$ cat src/rtl/alu_pkg.sv
// alu_pkg: shared constants and types for the pipelined 74181-style ALU.
//   MODE_ARITH / MODE_LOGIC : values of the mode bit
//   S_*                      : function-select codes (arithmetic and logic
//                              tables reuse the same 4-bit space)
//   op_ctl_t                 : control fields captured with each operation
package alu_pkg;

  localparam logic MODE_ARITH = 1'b0;
  localparam logic MODE_LOGIC = 1'b1;

  // Arithmetic functions (M=0); result = F + cin
  localparam logic [3:0] S_TFR       = 4'b0000; // A
  localparam logic [3:0] S_TFR_OR    = 4'b0001; // A|B
  localparam logic [3:0] S_TFR_ORN   = 4'b0010; // A|~B
  localparam logic [3:0] S_MINUS1    = 4'b0011; // -1
  localparam logic [3:0] S_A_PL_ANB  = 4'b0100; // A+(A&~B)
  localparam logic [3:0] S_OR_PL_ANB = 4'b0101; // (A|B)+(A&~B)
  localparam logic [3:0] S_SUBM1     = 4'b0110; // A-B-1
  localparam logic [3:0] S_ANB_M1    = 4'b0111; // (A&~B)-1
  localparam logic [3:0] S_A_PL_AB   = 4'b1000; // A+(A&B)
  localparam logic [3:0] S_ADD       = 4'b1001; // A+B
  localparam logic [3:0] S_ORN_PL_AB = 4'b1010; // (A|~B)+(A&B)
  localparam logic [3:0] S_AB_M1     = 4'b1011; // (A&B)-1
  localparam logic [3:0] S_DBL       = 4'b1100; // A+A
  localparam logic [3:0] S_OR_PL_A   = 4'b1101; // (A|B)+A
  localparam logic [3:0] S_ORN_PL_A  = 4'b1110; // (A|~B)+A
  localparam logic [3:0] S_DEC       = 4'b1111; // A-1

  // Logic functions (M=1)
  localparam logic [3:0] S_NOT_A     = 4'b0000;
  localparam logic [3:0] S_NOR       = 4'b0001;
  localparam logic [3:0] S_NA_AND_B  = 4'b0010;
  localparam logic [3:0] S_ZERO      = 4'b0011;
  localparam logic [3:0] S_NAND      = 4'b0100;
  localparam logic [3:0] S_NOT_B     = 4'b0101;
  localparam logic [3:0] S_XOR       = 4'b0110;
  localparam logic [3:0] S_A_AND_NB  = 4'b0111;
  localparam logic [3:0] S_NA_OR_B   = 4'b1000;
  localparam logic [3:0] S_XNOR      = 4'b1001;
  localparam logic [3:0] S_PASS_B    = 4'b1010;
  localparam logic [3:0] S_AND       = 4'b1011;
  localparam logic [3:0] S_ONES      = 4'b1100;
  localparam logic [3:0] S_A_OR_NB   = 4'b1101;
  localparam logic [3:0] S_OR        = 4'b1110;
  localparam logic [3:0] S_PASS_A    = 4'b1111;

  typedef struct packed {
    logic       mode;
    logic [3:0] select;
    logic       carry_in;
    logic       chain;
  } op_ctl_t;

endpackage

$ cat src/rtl/alu_core.sv
// alu_core: combinational 74181-style function unit.
//   mode, sel, cin, a, b -> result, carry (bit WIDTH of the sum), ovf
//   Arithmetic: result = x + y + cin at WIDTH+1 bits, each term zero-extended.
//   Logic: bitwise table; carry and ovf forced to 0.
module alu_core
  import alu_pkg::*;
#(
  parameter int WIDTH = 16
) (
  input  logic             mode,
  input  logic [3:0]       sel,
  input  logic             cin,
  input  logic [WIDTH-1:0] a,
  input  logic [WIDTH-1:0] b,
  output logic [WIDTH-1:0] result,
  output logic             carry,
  output logic             ovf
);

  logic [WIDTH-1:0] nb, ones, x, y, lres;
  logic [WIDTH:0]   sum;
  logic             c_msb;

  assign nb   = ~b;
  assign ones = '1;

  // Every arithmetic function is a sum of at most two terms; "X-1" is X + all-ones.
  always_comb begin
    x = a;
    y = '0;
    case (sel)
      S_TFR:       begin x = a;      y = '0;     end
      S_TFR_OR:    begin x = a | b;  y = '0;     end
      S_TFR_ORN:   begin x = a | nb; y = '0;     end
      S_MINUS1:    begin x = ones;   y = '0;     end
      S_A_PL_ANB:  begin x = a;      y = a & nb; end
      S_OR_PL_ANB: begin x = a | b;  y = a & nb; end
      S_SUBM1:     begin x = a;      y = nb;     end
      S_ANB_M1:    begin x = a & nb; y = ones;   end
      S_A_PL_AB:   begin x = a;      y = a & b;  end
      S_ADD:       begin x = a;      y = b;      end
      S_ORN_PL_AB: begin x = a | nb; y = a & b;  end
      S_AB_M1:     begin x = a & b;  y = ones;   end
      S_DBL:       begin x = a;      y = a;      end
      S_OR_PL_A:   begin x = a | b;  y = a;      end
      S_ORN_PL_A:  begin x = a | nb; y = a;      end
      S_DEC:       begin x = a;      y = ones;   end
      default:     begin x = a;      y = '0;     end
    endcase
  end

  always_comb begin
    lres = '0;
    case (sel)
      S_NOT_A:    lres = ~a;
      S_NOR:      lres = ~(a | b);
      S_NA_AND_B: lres = ~a & b;
      S_ZERO:     lres = '0;
      S_NAND:     lres = ~(a & b);
      S_NOT_B:    lres = nb;
      S_XOR:      lres = a ^ b;
      S_A_AND_NB: lres = a & nb;
      S_NA_OR_B:  lres = ~a | b;
      S_XNOR:     lres = ~(a ^ b);
      S_PASS_B:   lres = b;
      S_AND:      lres = a & b;
      S_ONES:     lres = ones;
      S_A_OR_NB:  lres = a | nb;
      S_OR:       lres = a | b;
      S_PASS_A:   lres = a;
      default:    lres = '0;
    endcase
  end

  assign sum   = {1'b0, x} + {1'b0, y} + {{WIDTH{1'b0}}, cin};
  // Carry into the MSB recovered from the MSB sum bit and its two addend bits.
  assign c_msb = sum[WIDTH-1] ^ x[WIDTH-1] ^ y[WIDTH-1];

  assign result = (mode == MODE_LOGIC) ? lres : sum[WIDTH-1:0];
  assign carry  = (mode == MODE_LOGIC) ? 1'b0 : sum[WIDTH];
  assign ovf    = (mode == MODE_LOGIC) ? 1'b0 : (c_msb ^ sum[WIDTH]);

endmodule

$ cat src/rtl/alu_pipe.sv
// alu_pipe: two-stage valid/ready pipelined ALU with sticky chain carry.
//   clk, rst_n        : clock, async active-low reset
//   i_flush           : drop both stages and clear the chain carry
//   i_valid/i_ready   : operation handshake; i_mode, i_select, i_carry_in,
//                       i_chain, i_a, i_b, i_tag describe the operation
//   o_valid/o_ready   : result handshake; o_result, o_carry, o_compare,
//                       o_zero, o_neg, o_ovf, o_tag describe the result
// S1 holds the captured operation; the function is evaluated as S1 moves into
// S2 (the output register), so the chain carry is always that of the most
// recent arithmetic op already in S2 -- no bypass is needed back-to-back.
module alu_pipe
  import alu_pkg::*;
#(
  parameter int WIDTH = 16,
  parameter int TAG_W = 4
) (
  input  logic             clk,
  input  logic             rst_n,
  input  logic             i_flush,
  input  logic             i_valid,
  output logic             i_ready,
  input  logic             i_mode,
  input  logic [3:0]       i_select,
  input  logic             i_carry_in,
  input  logic             i_chain,
  input  logic [WIDTH-1:0] i_a,
  input  logic [WIDTH-1:0] i_b,
  input  logic [TAG_W-1:0] i_tag,
  output logic             o_valid,
  input  logic             o_ready,
  output logic [WIDTH-1:0] o_result,
  output logic             o_carry,
  output logic             o_compare,
  output logic             o_zero,
  output logic             o_neg,
  output logic             o_ovf,
  output logic [TAG_W-1:0] o_tag
);

  localparam int STAGES = 2;

  logic [STAGES:1]  vld_pipe;  // [1] = S1 occupied, [2] = S2 occupied
  logic             adv1, adv2, accept;
  op_ctl_t          s1_ctl;
  logic [WIDTH-1:0] s1_a, s1_b;
  logic [TAG_W-1:0] s1_tag;
  logic             carry_reg, cin;
  logic [WIDTH-1:0] c_result;
  logic             c_carry, c_ovf;

  assign adv2    = !vld_pipe[2] | o_ready;
  assign adv1    = !vld_pipe[1] | adv2;
  assign i_ready = adv1 & !i_flush & rst_n;
  assign accept  = i_valid & i_ready;
  assign o_valid = vld_pipe[2];
  assign cin     = s1_ctl.chain ? carry_reg : s1_ctl.carry_in;

  alu_core #(.WIDTH(WIDTH)) u_core (
    .mode   (s1_ctl.mode),
    .sel    (s1_ctl.select),
    .cin    (cin),
    .a      (s1_a),
    .b      (s1_b),
    .result (c_result),
    .carry  (c_carry),
    .ovf    (c_ovf)
  );

  always_ff @(posedge clk or negedge rst_n) begin
    if (!rst_n) begin
      vld_pipe  <= '0;
      s1_ctl    <= '0;
      s1_a      <= '0;
      s1_b      <= '0;
      s1_tag    <= '0;
      carry_reg <= 1'b0;
      o_result  <= '0;
      o_carry   <= 1'b0;
      o_compare <= 1'b0;
      o_zero    <= 1'b0;
      o_neg     <= 1'b0;
      o_ovf     <= 1'b0;
      o_tag     <= '0;
    end else if (i_flush) begin
      vld_pipe  <= '0;
      carry_reg <= 1'b0;
    end else begin
      if (adv1) begin
        vld_pipe[1] <= accept;
        if (accept) begin
          s1_ctl <= '{mode: i_mode, select: i_select, carry_in: i_carry_in, chain: i_chain};
          s1_a   <= i_a;
          s1_b   <= i_b;
          s1_tag <= i_tag;
        end
      end
      if (adv2) begin
        vld_pipe[2] <= vld_pipe[1];
        if (vld_pipe[1]) begin
          o_result  <= c_result;
          o_carry   <= c_carry;
          o_ovf     <= c_ovf;
          o_compare <= (s1_a == s1_b);
          o_zero    <= (c_result == '0);
          o_neg     <= c_result[WIDTH-1];
          o_tag     <= s1_tag;
          if (s1_ctl.mode == MODE_ARITH) carry_reg <= c_carry;
        end
      end
    end
  end

endmodule

$ cat config.mk
export PLATFORM = asap7
export DESIGN_NAME = alu_pipe
export DESIGN_NICKNAME = d
export VERILOG_FILES = /design/src/rtl/alu_pkg.sv /design/src/rtl/alu_core.sv /design/src/rtl/alu_pipe.sv
export SDC_FILE = /design/constraint.sdc
export NUM_CORES = 1
export LEC_CHECK = 0
export ABC_AREA = 0
export BUFFER_PORTS_ARGS = -buffer_cell BUFx2_ASAP7_75t_R
export CAP_MARGIN = 20
export CORE_MARGIN = 1.2
export CORE_UTILIZATION = 40
export CORNER = BC
export DETAILED_ROUTE_END_ITERATION = 16
export PLACE_DENSITY_LB_ADDON = 0.12
export SLEW_MARGIN = 20
export SYNTH_ARGS = -nofsm -noshare
export SYNTH_HDL_FRONTEND = slang
export SYNTH_HIERARCHICAL = 1
export SYNTH_MINIMUM_KEEP_SIZE = 0
export SYNTH_SLANG_ARGS = --single-unit
$ cat constraint.sdc
# times in ps, capacitances in fF
create_clock -name clk -period 507 [get_ports clk]
set_input_delay 76.05 -clock clk [delete_from_list [all_inputs] [get_ports clk]]
set_output_delay 76.05 -clock clk [all_outputs]
set_load 2 [all_outputs]
## Word level (Yosys, flattened, before mapping)

Cells that the tools add are included.

| storage, ports and cells | value |
|---|---|
| bits of input ports | 48 |
| output and inout port bits | 27 |
| logic and storage cells | 90 |
| flip-flop bits (word level) | 71 |

| cells by class | value |
|---|---|
| reductions and logical operators | 19 |
| bitwise gates (word level) | 21 |
| mux-type cells | 14 |
| equal/unequal tests | 17 |
| add/sub/neg operators | 2 |

Operators with widths:

| kind | count |
|---|---|
| $pmux W16 S16 | 1 |
| $pmux W16 S7 | 1 |
| $pmux W16 S6 | 1 |
| $not A16 Y16 | 5 |
| $and A16 B16 Y16 | 3 |
| $or A16 B16 Y16 | 3 |
| $eq A4 B4 Y1 const B | 8 |
| $add A16 B16 Y17 | 1 |
| $add A17 B1 Y17 | 1 |
| $eq A16 B16 Y1 | 1 |
| $eq A4 B3 Y1 const B | 4 |
| $logic_not A16 Y1 | 1 |
| $mux W16 | 1 |
| $xor A16 B16 Y16 | 1 |
| $reduce_or A3 Y1 | 4 |
| $mux W1 | 9 |
| $reduce_and A3 Y1 | 3 |
| $eq A4 B2 Y1 const B | 2 |
| $reduce_or A7 Y1 | 1 |
| $reduce_bool A2 Y1 | 3 |
| $eq A4 B1 Y1 const B | 1 |
| $logic_not A4 Y1 | 1 |
| $reduce_or A2 Y1 | 2 |
| $reduce_or A4 Y1 | 1 |
| other kinds (7) | 14 |

## Longest topological paths before layout

Gate-level depths: netlist of run 1.

| logic depth | value |
|---|---|
| depth after elaboration | 10 |
| mapped depth | 18 |
| depth with buffers taken out | 16 |

## Hierarchy

Netlist of run 1, hierarchy kept.

Modules (own cells, without submodules):

| module | cells each | sequential area each (µm²) | area each (µm²) | times used |
|---|---|---|---|---|
| alu_pipe | 327 | 26.536 | 49.105 | 1 |
| alu_core | 310 | 0.000 | 30.895 | 1 |

## Worst setup path before layout of run 1

OpenSTA, ideal clock, no wires.

| timing path | value |
|---|---|
| kind | register -> register |
| start | reg s1_ctl[5] in the netlist's numbering |
| end | reg o_zero |
| stages on the path, launching flop included | 18 |
| path buffers | 2 |
| clock period less this slack | 401.2 ps |
| required time | 491.7 ps |
| path slack | 105.8 ps |
| setup time | 15.3 ps |
| data arrival time | 386.0 ps |
| cells stage by stage | DFFASRHQNx1 -> INVx1 -> BUFx4f -> OR3x1 -> AO21x1 -> OA211x2 -> BUFx6f -> FAx1 -> OA211x2 -> NOR2x1 -> AO21x1 -> AO21x1 -> AOI211x1 -> XNOR2x2 -> OR4x1 -> OR5x1 -> OR4x1 -> OAI21x1 |

| on the way | value |
|---|---|
| word-level cells in the longest chain between the ends | 7 |
| elaborated cells on any way between the ends | 31 |
| classes of those cells | add/sub (2); eq/ne (15); mux (4); reduce/logical (10) |

RTL lines:

| what | RTL line | text |
|---|---|---|
| from (decl) | alu_pipe.sv:44 | `op_ctl_t s1_ctl;` |
| from (signal assigned) | alu_pipe.sv:91 | `s1_ctl <= '{mode: i_mode, select: i_select, carry_in: i_carry_in, chain: i_chain};` |
| $eq A4 B3 Y1, or another cell as far along | alu_core.sv:31, alu_core.sv:54 |  |
| $reduce_or A7 Y1 (no source line), or another cell as far along | -- |  |
| $pmux W16 S6 / $pmux W16 S7 (equally long branches) | alu_core.sv:31 | `case (sel)` |
| $add A16 B16 Y17 | alu_core.sv:75 | `assign sum = {1'b0, x} + {1'b0, y} + {{WIDTH{1'b0}}, cin};` |
| $add A17 B1 Y17 | alu_core.sv:75 |  |
| $mux W16 (*) | alu_core.sv:79 | `assign result = (mode == MODE_LOGIC) ? lres : sum[WIDTH-1:0];` |
| named net c_result[10] | alu_pipe.sv:48 | `logic [WIDTH-1:0] c_result;` |
| $logic_not A16 Y1 (*) | alu_pipe.sv:104 | `o_zero <= (c_result == '0);` |
| to (signal assigned) | alu_pipe.sv:104 |  |
| to (decl) | alu_pipe.sv:34 | `output logic o_zero,` |

Mark *: on every way through the listed nets, which the timed path passes. The rest lies on a longest branch.
A chain may end at the register's enable or synchronous reset.

## Worst setup path after layout of run 1

Same ends and word-level chain as after synthesis.

==> impl_results.md, run 1 <==
- Status: complete, no violations
- Skew final: 3.487 ps
- Top cells by count, synth: INVx1, NAND2x1, OA21x2
- Setup CP Type: reg -> reg
- Row cnt: 51
- Ports: 75
- CP endpoint kind: flop
- Total track usage: 7.396%
- DR vias/cell: 6.643
- Nets: 814
- Minimum clock period after layout: 438.0 ps
- Flops & latches, synth: 70
- CTS root buf: BUFx4
- RSZ-0062 raised after global routing: no
- Cell with the most instances after synthesis: INVx1
- Total negative slack: 0 ps
- CTS buffer count: 9
- Die area: 273.6 um^2
- DR DRC count: 0
- Synth top area share: 33.17%
- Overall power after layout: 1.061 mW
- Synth cell types: 40
- CTS Buffer Depth: 2
- Max-slew violations: 0
- Critical R2R Launch: s1_ctl[5]$_DFFE_PN0P_
- Hold Crit Class: in -> reg
- Worst Max-Slew Pin Slew: 174.3 ps
- # diodes: 0
- Final wirelength: 1.656 mm
- Final Hold Viols: 0
- YS warnings: 33
- Predominant post-synthesis flop cell: DFFASRHQNx1
- Cell taking the most area after synthesis: DFFASRHQNx1
- Vias in the first global route: 5,394
- Reg clk slew, reported paths: 19 ps
- Crit path arrival time: 473 ps
- Core region area: 194.1 um^2
- Post-CTS Setup Bufs: 0
- Pwr/cell area: 11,720 nW/um^2
- CP Launch Point: s1_ctl[5]$_DFFE_PN0P_
- Gpl congestion: 0.5730
- Max-capacitance violation count: 0
- Setup violators final: 0
- Congestion Overflow GR: 0
- Max frequency: 2283 MHz
- Post-Syn Area: 80.00 um^2
- Post-Layout Cell Count: 872
- Share of cells above drive strength 1: 38.05%
- Drt pass-1 iters: 4
- Max VDD drop: 0.003181 V
- Die Wd: 16.54 um
- WP data required: 542 ps
- Sequential area share after synthesis: 33.17%
- Largest cells by area after synthesis: DFFASRHQNx1, OA21x2, NAND2x1
- Crit-path max FO: 15
- Inst Count DP: 856
- Worst-skew pair later-pin latency: 48 ps
- Routed Antenna Nets: 0
- Post-DP HPWL: 1.304 mm
- Largest regs: o_result (16), s1_a (16), s1_b (16)
- Critical Path Start Type: flop
- PortBufs: 74
- Cells after Synth: 637
- Num Clock Sinks: 70
- Starting DRT DRC Count: 149
- Cts hold-fix bufs: 0
- # resized after CTS: 0
- Vias: 5,793
- Asr flop ratio synth: 100.0%
- Tcrit/Tclk final: 86.38%
- Drt wl/cell: 1.899 um
- H-tree levels: 3
- Avg Synthesized Cell Area: 0.1256 um^2
- LEAKAGE: 48.66 nW
- Hold path start: i_flush
- Relative slew slack: 45.54%
- Die Span Y: 16.54 um
- Layout area overhead: 13.16%
- Largest net degree at the start of global routing: 61
- First-pass GRT wire length: 2.696 mm
- Initial Util: 41.22%
- CTS tree: built
## power by group
part,switching [mW],internal [mW],leakage [nW]
sequential,0.0345,0.254,8.35
clock,0.0802,0.0841,1.55
combinational,0.294,0.314,38.8
## worst max-delay path: stages (launching register included)
cell and delay (ps):
DFFASRHQNx1 46, INVx1 42, NAND2x1 34, OR3x1 25, OA211x2 33, FAx1 23, OA211x2 26, NOR2x1 10
AO21x1 24, AO21x1 24, AOI211x1 13, XNOR2x2 29, OR4x1 22, OR5x1 32, OR4x1 29, OAI21x1 7
## metal layers
metal / vias to the layer above / routed length (um) / GRT usage [%] / part of all wire [%]
M1: 2314 / - / - / -
M2: 3159 / 726 / 18.07 / 44
M3: 280 / 756 / 13.65 / 46
M4: 40 / 124 / 2.200 / 7.5
M5: 0 / 50 / 2.342 / 3.0
M6: 0 / 0 / 0 / 0
M7: - / 0 / 0 / 0
## area by class of cell
| class | instances | area [um^2] |
|---|---|---|
| Clock buffer | 13 | 1.633 |
| Clock inverter | 3 | 0.2770 |
| Fill cell | 1078 | 103.5 |
| Inverter | 94 | 4.170 |
| Multi-Input combinational cell | 437 | 45.64 |
| Sequential cell | 70 | 26.54 |
| Tap cell | 102 | 2.974 |
| Tie cell | 70 | 3.062 |
| Timing Repair Buffer | 83 | 6.240 |
## cells in the final DEF, fill, tap and decap left out, types with 4 or more instances in the layout
cell and instances:
OAI21x1 8, NAND2x1 80, OA21x2 73, AO21x1 63, MAJx2 7, AOI21x1 4, AND2x2 34, OR2x2 12
AO221x1 7, BUFx4 9, BUFx2 75, NOR3x1 4, TIEHIx1 70, BUFx3 8, DFFASRHQNx1 70, OR4x1 6
OR3x1 11, OA22x2 6, AND3x1 24, OA211x2 22, NOR2x1 16, INVx1 93, XNOR2x2 32, AO22x1 6
AND4x1 5
## path summary, 6_finish.rpt
| kind | endpoint | slack (ps) | depth (start not counted) |
|---|---|---|---|
| max in group asynchronous | s1_b[14]$_DFFE_PN0P_ | 373 | 2 |
| max reg2reg | o_zero$_DFFE_PN0P_ | 69 | 15 |
| min | vld_pipe[2]$_DFFE_PN0P_ | 35 | 2 |
| min reg2reg | o_zero$_DFFE_PN0P_ | 39 | 1 |
| min in group asynchronous | vld_pipe[1]$_DFFE_PN0P_ | 36 | 1 |
| max | o_zero$_DFFE_PN0P_ | 69 | 15 |
## cells by family after synthesis
group | Yosys count | synth area share (%)
buffers and inverters | 129 | 9.750
adder cells (fa/ha/maj) | 8 | 1.403
other | 1 | 0.05467
AND/OR/NAND/NOR | 197 | 22.25
AO/OA/AOI/OAI | 200 | 26.95
XOR/XNOR | 32 | 6.415
flip-flops | 70 | 33.17
## per-stage QoR
step | hold slack (ps) | setup slack (ps) | area, um^2 | utilization (%)
floorplan | 36.87 | 105.8 | 83.02 | -
global placement | 38.67 | 79.94 | 88.62 | 45.66
detailed placement | 38.78 | 74.97 | 88.62 | 45.66
CTS | 33.19 | 71.40 | 90.53 | 46.65
global route | 31.57 | 53.42 | 90.53 | 46.65
finish | 35.44 | 69.04 | 90.53 | 46.65
No activity file was read; power rests on OpenSTA's default activity.
==> inputs of run 2 (changes only) <==
- PLACE_DENSITY_LB_ADDON: 0.12 -> default
==> impl_results.md, run 2 (synthesis results as in run 1) <==
- Skew final: 3.534 ps
- H-tree levels: 3
- Num Clock Sinks: 70
- Inst Count DP: 855
- Combinational power share: 59.1%
- DR DRC count: 0
- Ports: 75
- Worst Max-Slew Pin Slew: 241.2 ps
- Total negative slack: 0 ps
- Reg-to-Reg End: o_zero$_DFFE_PN0P_
- Die Wd: 16.54 um
- Pwr/cell area: 11,460 nW/um^2
- Vias: 5,864
- Hold Crit Class: in -> reg
- Switching Fraction: 38.66%
- Clk network pwr share: 12.9%
- Cts hold-fix bufs: 0
- Worst-skew pair later-pin latency: 47 ps
- CP endpoint kind: flop
- Crit path arrival time: 488 ps
- Share of cells above drive strength 1: 37.81%
- RSZ-0062 raised after global routing: no
- Final wirelength: 1.625 mm
- First-pass GRT wire length: 2.679 mm
- Vias in the first global route: 5,371
- CTS buffer count: 9
- LEAKAGE: 48.20 nW
- Sw Pwr: 0.3990 mW
- Initial Util: 41.22%
- Hold path start: i_flush
- Max VDD drop: 0.002312 V
- Setup violators final: 0
- Status: complete, no violations
- Starting DRT DRC Count: 115
- CTS Buffer Depth: 2
- CTS root buf: BUFx4
- Commonest non-fill, non-tap cell in the layout: INVx1
- Tcrit/Tclk final: 89.94%
- Max frequency: 2193 MHz
- Reg clk slew, reported paths: 16 ps
- Max-capacitance violation count: 0
- Die Span Y: 16.54 um
- Routed Antenna Nets: 0
- Layout area overhead: 12.54%
- Nets: 813
- WP data required: 539 ps
- Final Hold Viols: 0
- Setup CP Type: reg -> reg
- Max-slew violations: 0
- Post-CTS Setup Bufs: 0
- Minimum clock period after layout: 456.0 ps
- Row cnt: 51
- Critical R2R Launch: s1_ctl[5]$_DFFE_PN0P_
- Largest net degree at the start of global routing: 87
- Commonest non-fill, non-tap cells in the layout: INVx1, NAND2x1, BUFx2, OA21x2
- Post-Layout Cell Count: 869
- Crit-path max FO: 18
- Largest regs: o_result (16), s1_a (16), s1_b (16)
- Drt pass-1 iters: 4
- Post-DP HPWL: 1.283 mm
- Sequential share of power: 28.0%
- # diodes: 0
- Relative slew slack: 24.63%
- Critical Path Start Type: flop
- WHS Path Cells: 2
- Total track usage: 7.296%
- Core region area: 194.1 um^2
- Final core utilization: 46.39%
- CTS tree: built
- Drt wl/cell: 1.870 um
- Die area: 273.6 um^2
- R2R Setup Slk: 51 ps
- Congestion Overflow GR: 0
- Reg2reg path depth: 16
- WHS Endpoint: vld_pipe[2]$_DFFE_PN0P_
- # resized after CTS: 0
- P_int: 0.6330 mW
- DR vias/cell: 6.748
- PortBufs: 74
- Gpl congestion: 0.5589
run 2: cell count changes in the layout (fill, tap and decap cells not counted), sizes merged:
cell and delta:
INV -2, BUF -1
run 2: through the flow:
step	setup WS [ps]	instance area, um^2	power [mW]	hold slack [ps]
2_1_floorplan	105.8	83.02	0.8207	36.87
3_3_place_gp	62.90	88.59	0.8971	38.82
3_5_place_dp	56.46	88.59	0.9032	38.93
4_1_cts	51.90	90.03	1.036	33.71
5_1_grt	38.41	90.03	1.074	32.98
6_report	50.98	90.03	1.032	36.36
run 2: area by class of cell:
type | instances | area [um^2]
clock inverter | 1 | 0.07290
clock buffer | 13 | 1.371
tie | 70 | 3.062
timing repair buffer | 82 | 6.211
multi-input combinational | 437 | 45.64
sequential | 70 | 26.54
inverter | 94 | 4.170
tap | 102 | 2.974
fill | 1079 | 104.0
run 2: worst max-delay path by stage:
stage | slack (ps) | start | endpoint
floorplan | 106 | s1_ctl[5]$_DFFE_PN0P_ | o_zero$_DFFE_PN0P_
global placement | 63 | s1_ctl[5]$_DFFE_PN0P_ | o_zero$_DFFE_PN0P_
detailed placement | 56 | s1_ctl[5]$_DFFE_PN0P_ | o_zero$_DFFE_PN0P_
CTS | 52 | s1_ctl[5]$_DFFE_PN0P_ | o_zero$_DFFE_PN0P_
global route | 38 | s1_ctl[5]$_DFFE_PN0P_ | o_zero$_DFFE_PN0P_
finish | 51 | s1_ctl[5]$_DFFE_PN0P_ | o_zero$_DFFE_PN0P_
run 2: power groups by stage:
stage               logic (mW)  clock network [mW]  registers (mW)
floorplan                0.532                   0           0.289
global route             0.638               0.144           0.292
CTS                      0.610               0.137           0.289
global placement         0.604                   0           0.293
detailed placement       0.609                   0           0.294
finish                   0.610               0.134           0.289
run 2: worst max-delay path: stages (launching register included):
cell and delay (ps):
DFFASRHQNx1 46, INVx1 38, BUFx6f 31, OR3x1 29, AO21x1 18, OA211x2 34
FAx1 24, OA211x2 26, NOR2x1 10, AO21x1 24, AO21x1 24, AOI211x1 13
XNOR2x2 29, OR4x1 22, OR5x1 33, OR4x1 30, OAI21x1 7
run 2: routing by layer:
| metal | wire, um | share of wire [%] | GRT usage, % |
|---|---|---|---|
| M2 | 715 | 44 | 17.72 |
| M3 | 753 | 46 | 13.71 |
| M4 | 116 | 7.1 | 2.340 |
| M5 | 39 | 2.4 | 1.891 |
| M6 | 0 | 0 | 0 |
| M7 | 0 | 0 | 0 |
==> inputs of run 3 (changes only) <==
- clock period: 507 -> 585 ps (I/O delays scaled with it)
==> impl_results.md, run 3 (synthesis results as in run 1) <==
- Status: complete, no violations
- Setup CP Type: reg -> reg
- Most used cell, CP: AO21x1
- Ports: 75
- Routed Antenna Nets: 0
- Congestion Overflow GR: 0
- Drt pass-1 iters: 3
- P_int: 0.5583 mW
- Sequential share of power: 27.5%
- CTS root buf: BUFx4
- First-pass GRT wire length: 2.684 mm
- Largest net degree at the start of global routing: 50
- Total negative slack: 0 ps
- WP data required: 618 ps
- Drt wl/cell: 1.904 um
- Cell Chain, Critical Path: INVx1 -> BUFx3 -> INVx1 -> AO21x1 -> AND3x1 -> AO221x1 -> FAx1 -> OA211x2 -> NOR2x1 -> AO21x1 -> AO21x1 -> AOI211x1 -> XNOR2x2 -> OR4x1 -> OR5x1 -> OR4x1 -> OAI21x1
- Final Hold Viols: 0
- Hold Crit Class: reg -> reg
- Minimum clock period after layout: 489.4 ps
- H-tree levels: 3
- RSZ-0062 raised after global routing: no
- Post-DP HPWL: 1.297 mm
- CP endpoint kind: flop
- Tcrit/Tclk final: 83.66%
- Finished Cell Area: 90.02 um^2
- CTS buffer count: 9
- Relative slew slack: 46.12%
- Vias in the first global route: 5,466
- Max-slew violations: 0
- Max frequency: 2043 MHz
- Reg clk slew, reported paths: 17 ps
- Max VDD drop: 0.002115 V
- Setup violators final: 0
- WL M4: 127 um
- CTS tree: built
- Initial Util: 41.22%
- Total track usage: 7.303%
- Num Clock Sinks: 70
- Cts hold-fix bufs: 0
- Post-Layout Cell Count: 867
- Inst Count DP: 852
- Nets: 810
- Gpl congestion: 0.5568
- Crit path arrival time: 522 ps
- Commonest non-fill, non-tap cells in the layout: INVx1, NAND2x1, BUFx2, OA21x2
- Max-capacitance violation count: 0
- Combinational power share: 57.9%
- Placed Area: 88.27 um^2
- Slowest-stage cell, CP: INVx1
- Sw Pwr: 0.3500 mW
- Row cnt: 51
- LEAKAGE: 48.21 nW
- WL M3: 781 um
- Die Span Y: 16.54 um
- Largest regs: o_result (16), s1_a (16), s1_b (16)
- Starting DRT DRC Count: 106
- Die area: 273.6 um^2
- Worst Max-Slew Pin Slew: 172.4 ps
- Skew final: 2.616 ps
- Layout area overhead: 12.52%
- Pwr/cell area: 10,090 nW/um^2
- DR vias/cell: 6.734
- Layout fillers: 1,045
- CTS Buffer Depth: 2
- Commonest non-fill, non-tap cell in the layout: INVx1
- Post-CTS Setup Bufs: 0
- Switching Fraction: 38.53%
- Worst-skew pair later-pin latency: 47 ps
- Clk network pwr share: 14.6%
- Crit-path max FO: 26
- PortBufs: 74
- # resized after CTS: 0
- Core region area: 194.1 um^2
- Max stage delay on crit path: 46 ps
- Critical Path Start Type: flop
- DR DRC count: 0
- Vias: 5,838
- M2 Routed Length: 699 um
- Final wirelength: 1.651 mm
- Share of cells above drive strength 1: 37.65%
- Die Wd: 16.54 um
- # diodes: 0
## run 3: cell types whose count changed in the layout (fill, tap and decap cells not counted)
cell	delta
BUFx6f	-1
BUFx8	+2
INVx5	+1
BUFx2	-2
BUFx3	-2
## run 3: final cells by class
type,instances,area [um^2],area share [%]
Inverter,94,4.170,4.632
Tie cell,70,3.062,3.401
Multi-Input combinational cell,437,45.64,50.70
Tap cell,102,2.974,3.304
Clock inverter,2,0.1750,0.1944
Sequential cell,70,26.54,29.48
Clock buffer,13,1.575,1.749
Timing Repair Buffer,79,5.890,6.544
## run 3: path summary, 6_finish.rpt
check	slack [ps]	start	end	cells after the start
max	96	s1_ctl[5]$_DFFE_PN0P_	o_zero$_DFFE_PN0P_	17
min	40	o_zero$_DFFE_PN0P_	o_zero$_DFFE_PN0P_	1
max reg2reg	96	s1_ctl[5]$_DFFE_PN0P_	o_zero$_DFFE_PN0P_	17
min reg2reg	40	o_zero$_DFFE_PN0P_	o_zero$_DFFE_PN0P_	1
max in group asynchronous	445	rst_n	s1_b[11]$_DFFE_PN0P_	2
min in group asynchronous	46	rst_n	vld_pipe[1]$_DFFE_PN0P_	1
## run 3: routing by layer
layer | part of all wire [%] | vias to the layer above | global-route usage [%]
M1 | - | 2305 | -
M2 | 42 | 3197 | 17.31
M3 | 47 | 298 | 14.20
M4 | 7.7 | 38 | 2.298
M5 | 2.6 | 0 | 1.804
M6 | 0 | 0 | 0
M7 | 0 | - | 0
## run 3: power groups by stage
stage / Clock (mW) / Combinational, mW / Sequential (mW)
2_1_floorplan: 0 / 0.461 / 0.250
3_3_place_gp: 0 / 0.521 / 0.254
3_5_place_dp: 0 / 0.526 / 0.255
4_1_cts: 0.136 / 0.527 / 0.250
5_1_grt: 0.140 / 0.550 / 0.253
6_report: 0.133 / 0.526 / 0.250
## run 3: through the flow
step	hold WS (ps)	utilization, %	power [mW]	setup WS, ps
after floorplan	36.87	-	0.7113	183.8
after global placement	38.58	45.48	0.7755	112.9
after detailed placement	39.03	45.48	0.7806	106.2
after CTS	39.22	46.38	0.9128	100.8
after global routing	40.53	46.38	0.9432	84.26
final	40.10	46.38	0.9083	95.58
## run 3: critical path, delay by kind of cell, from the launching register on
| kind | cells | cell delay, ps |
|---|---|---|
| buffers and inverters | 3 | 107 |
| xor gates and xnor gates | 1 | 29 |
| adders and majority gates | 1 | 24 |
| AOI/OAI and AO/OA | 7 | 154 |
| DFF | 1 | 46 |
| and+or+nand+nor | 5 | 107 |
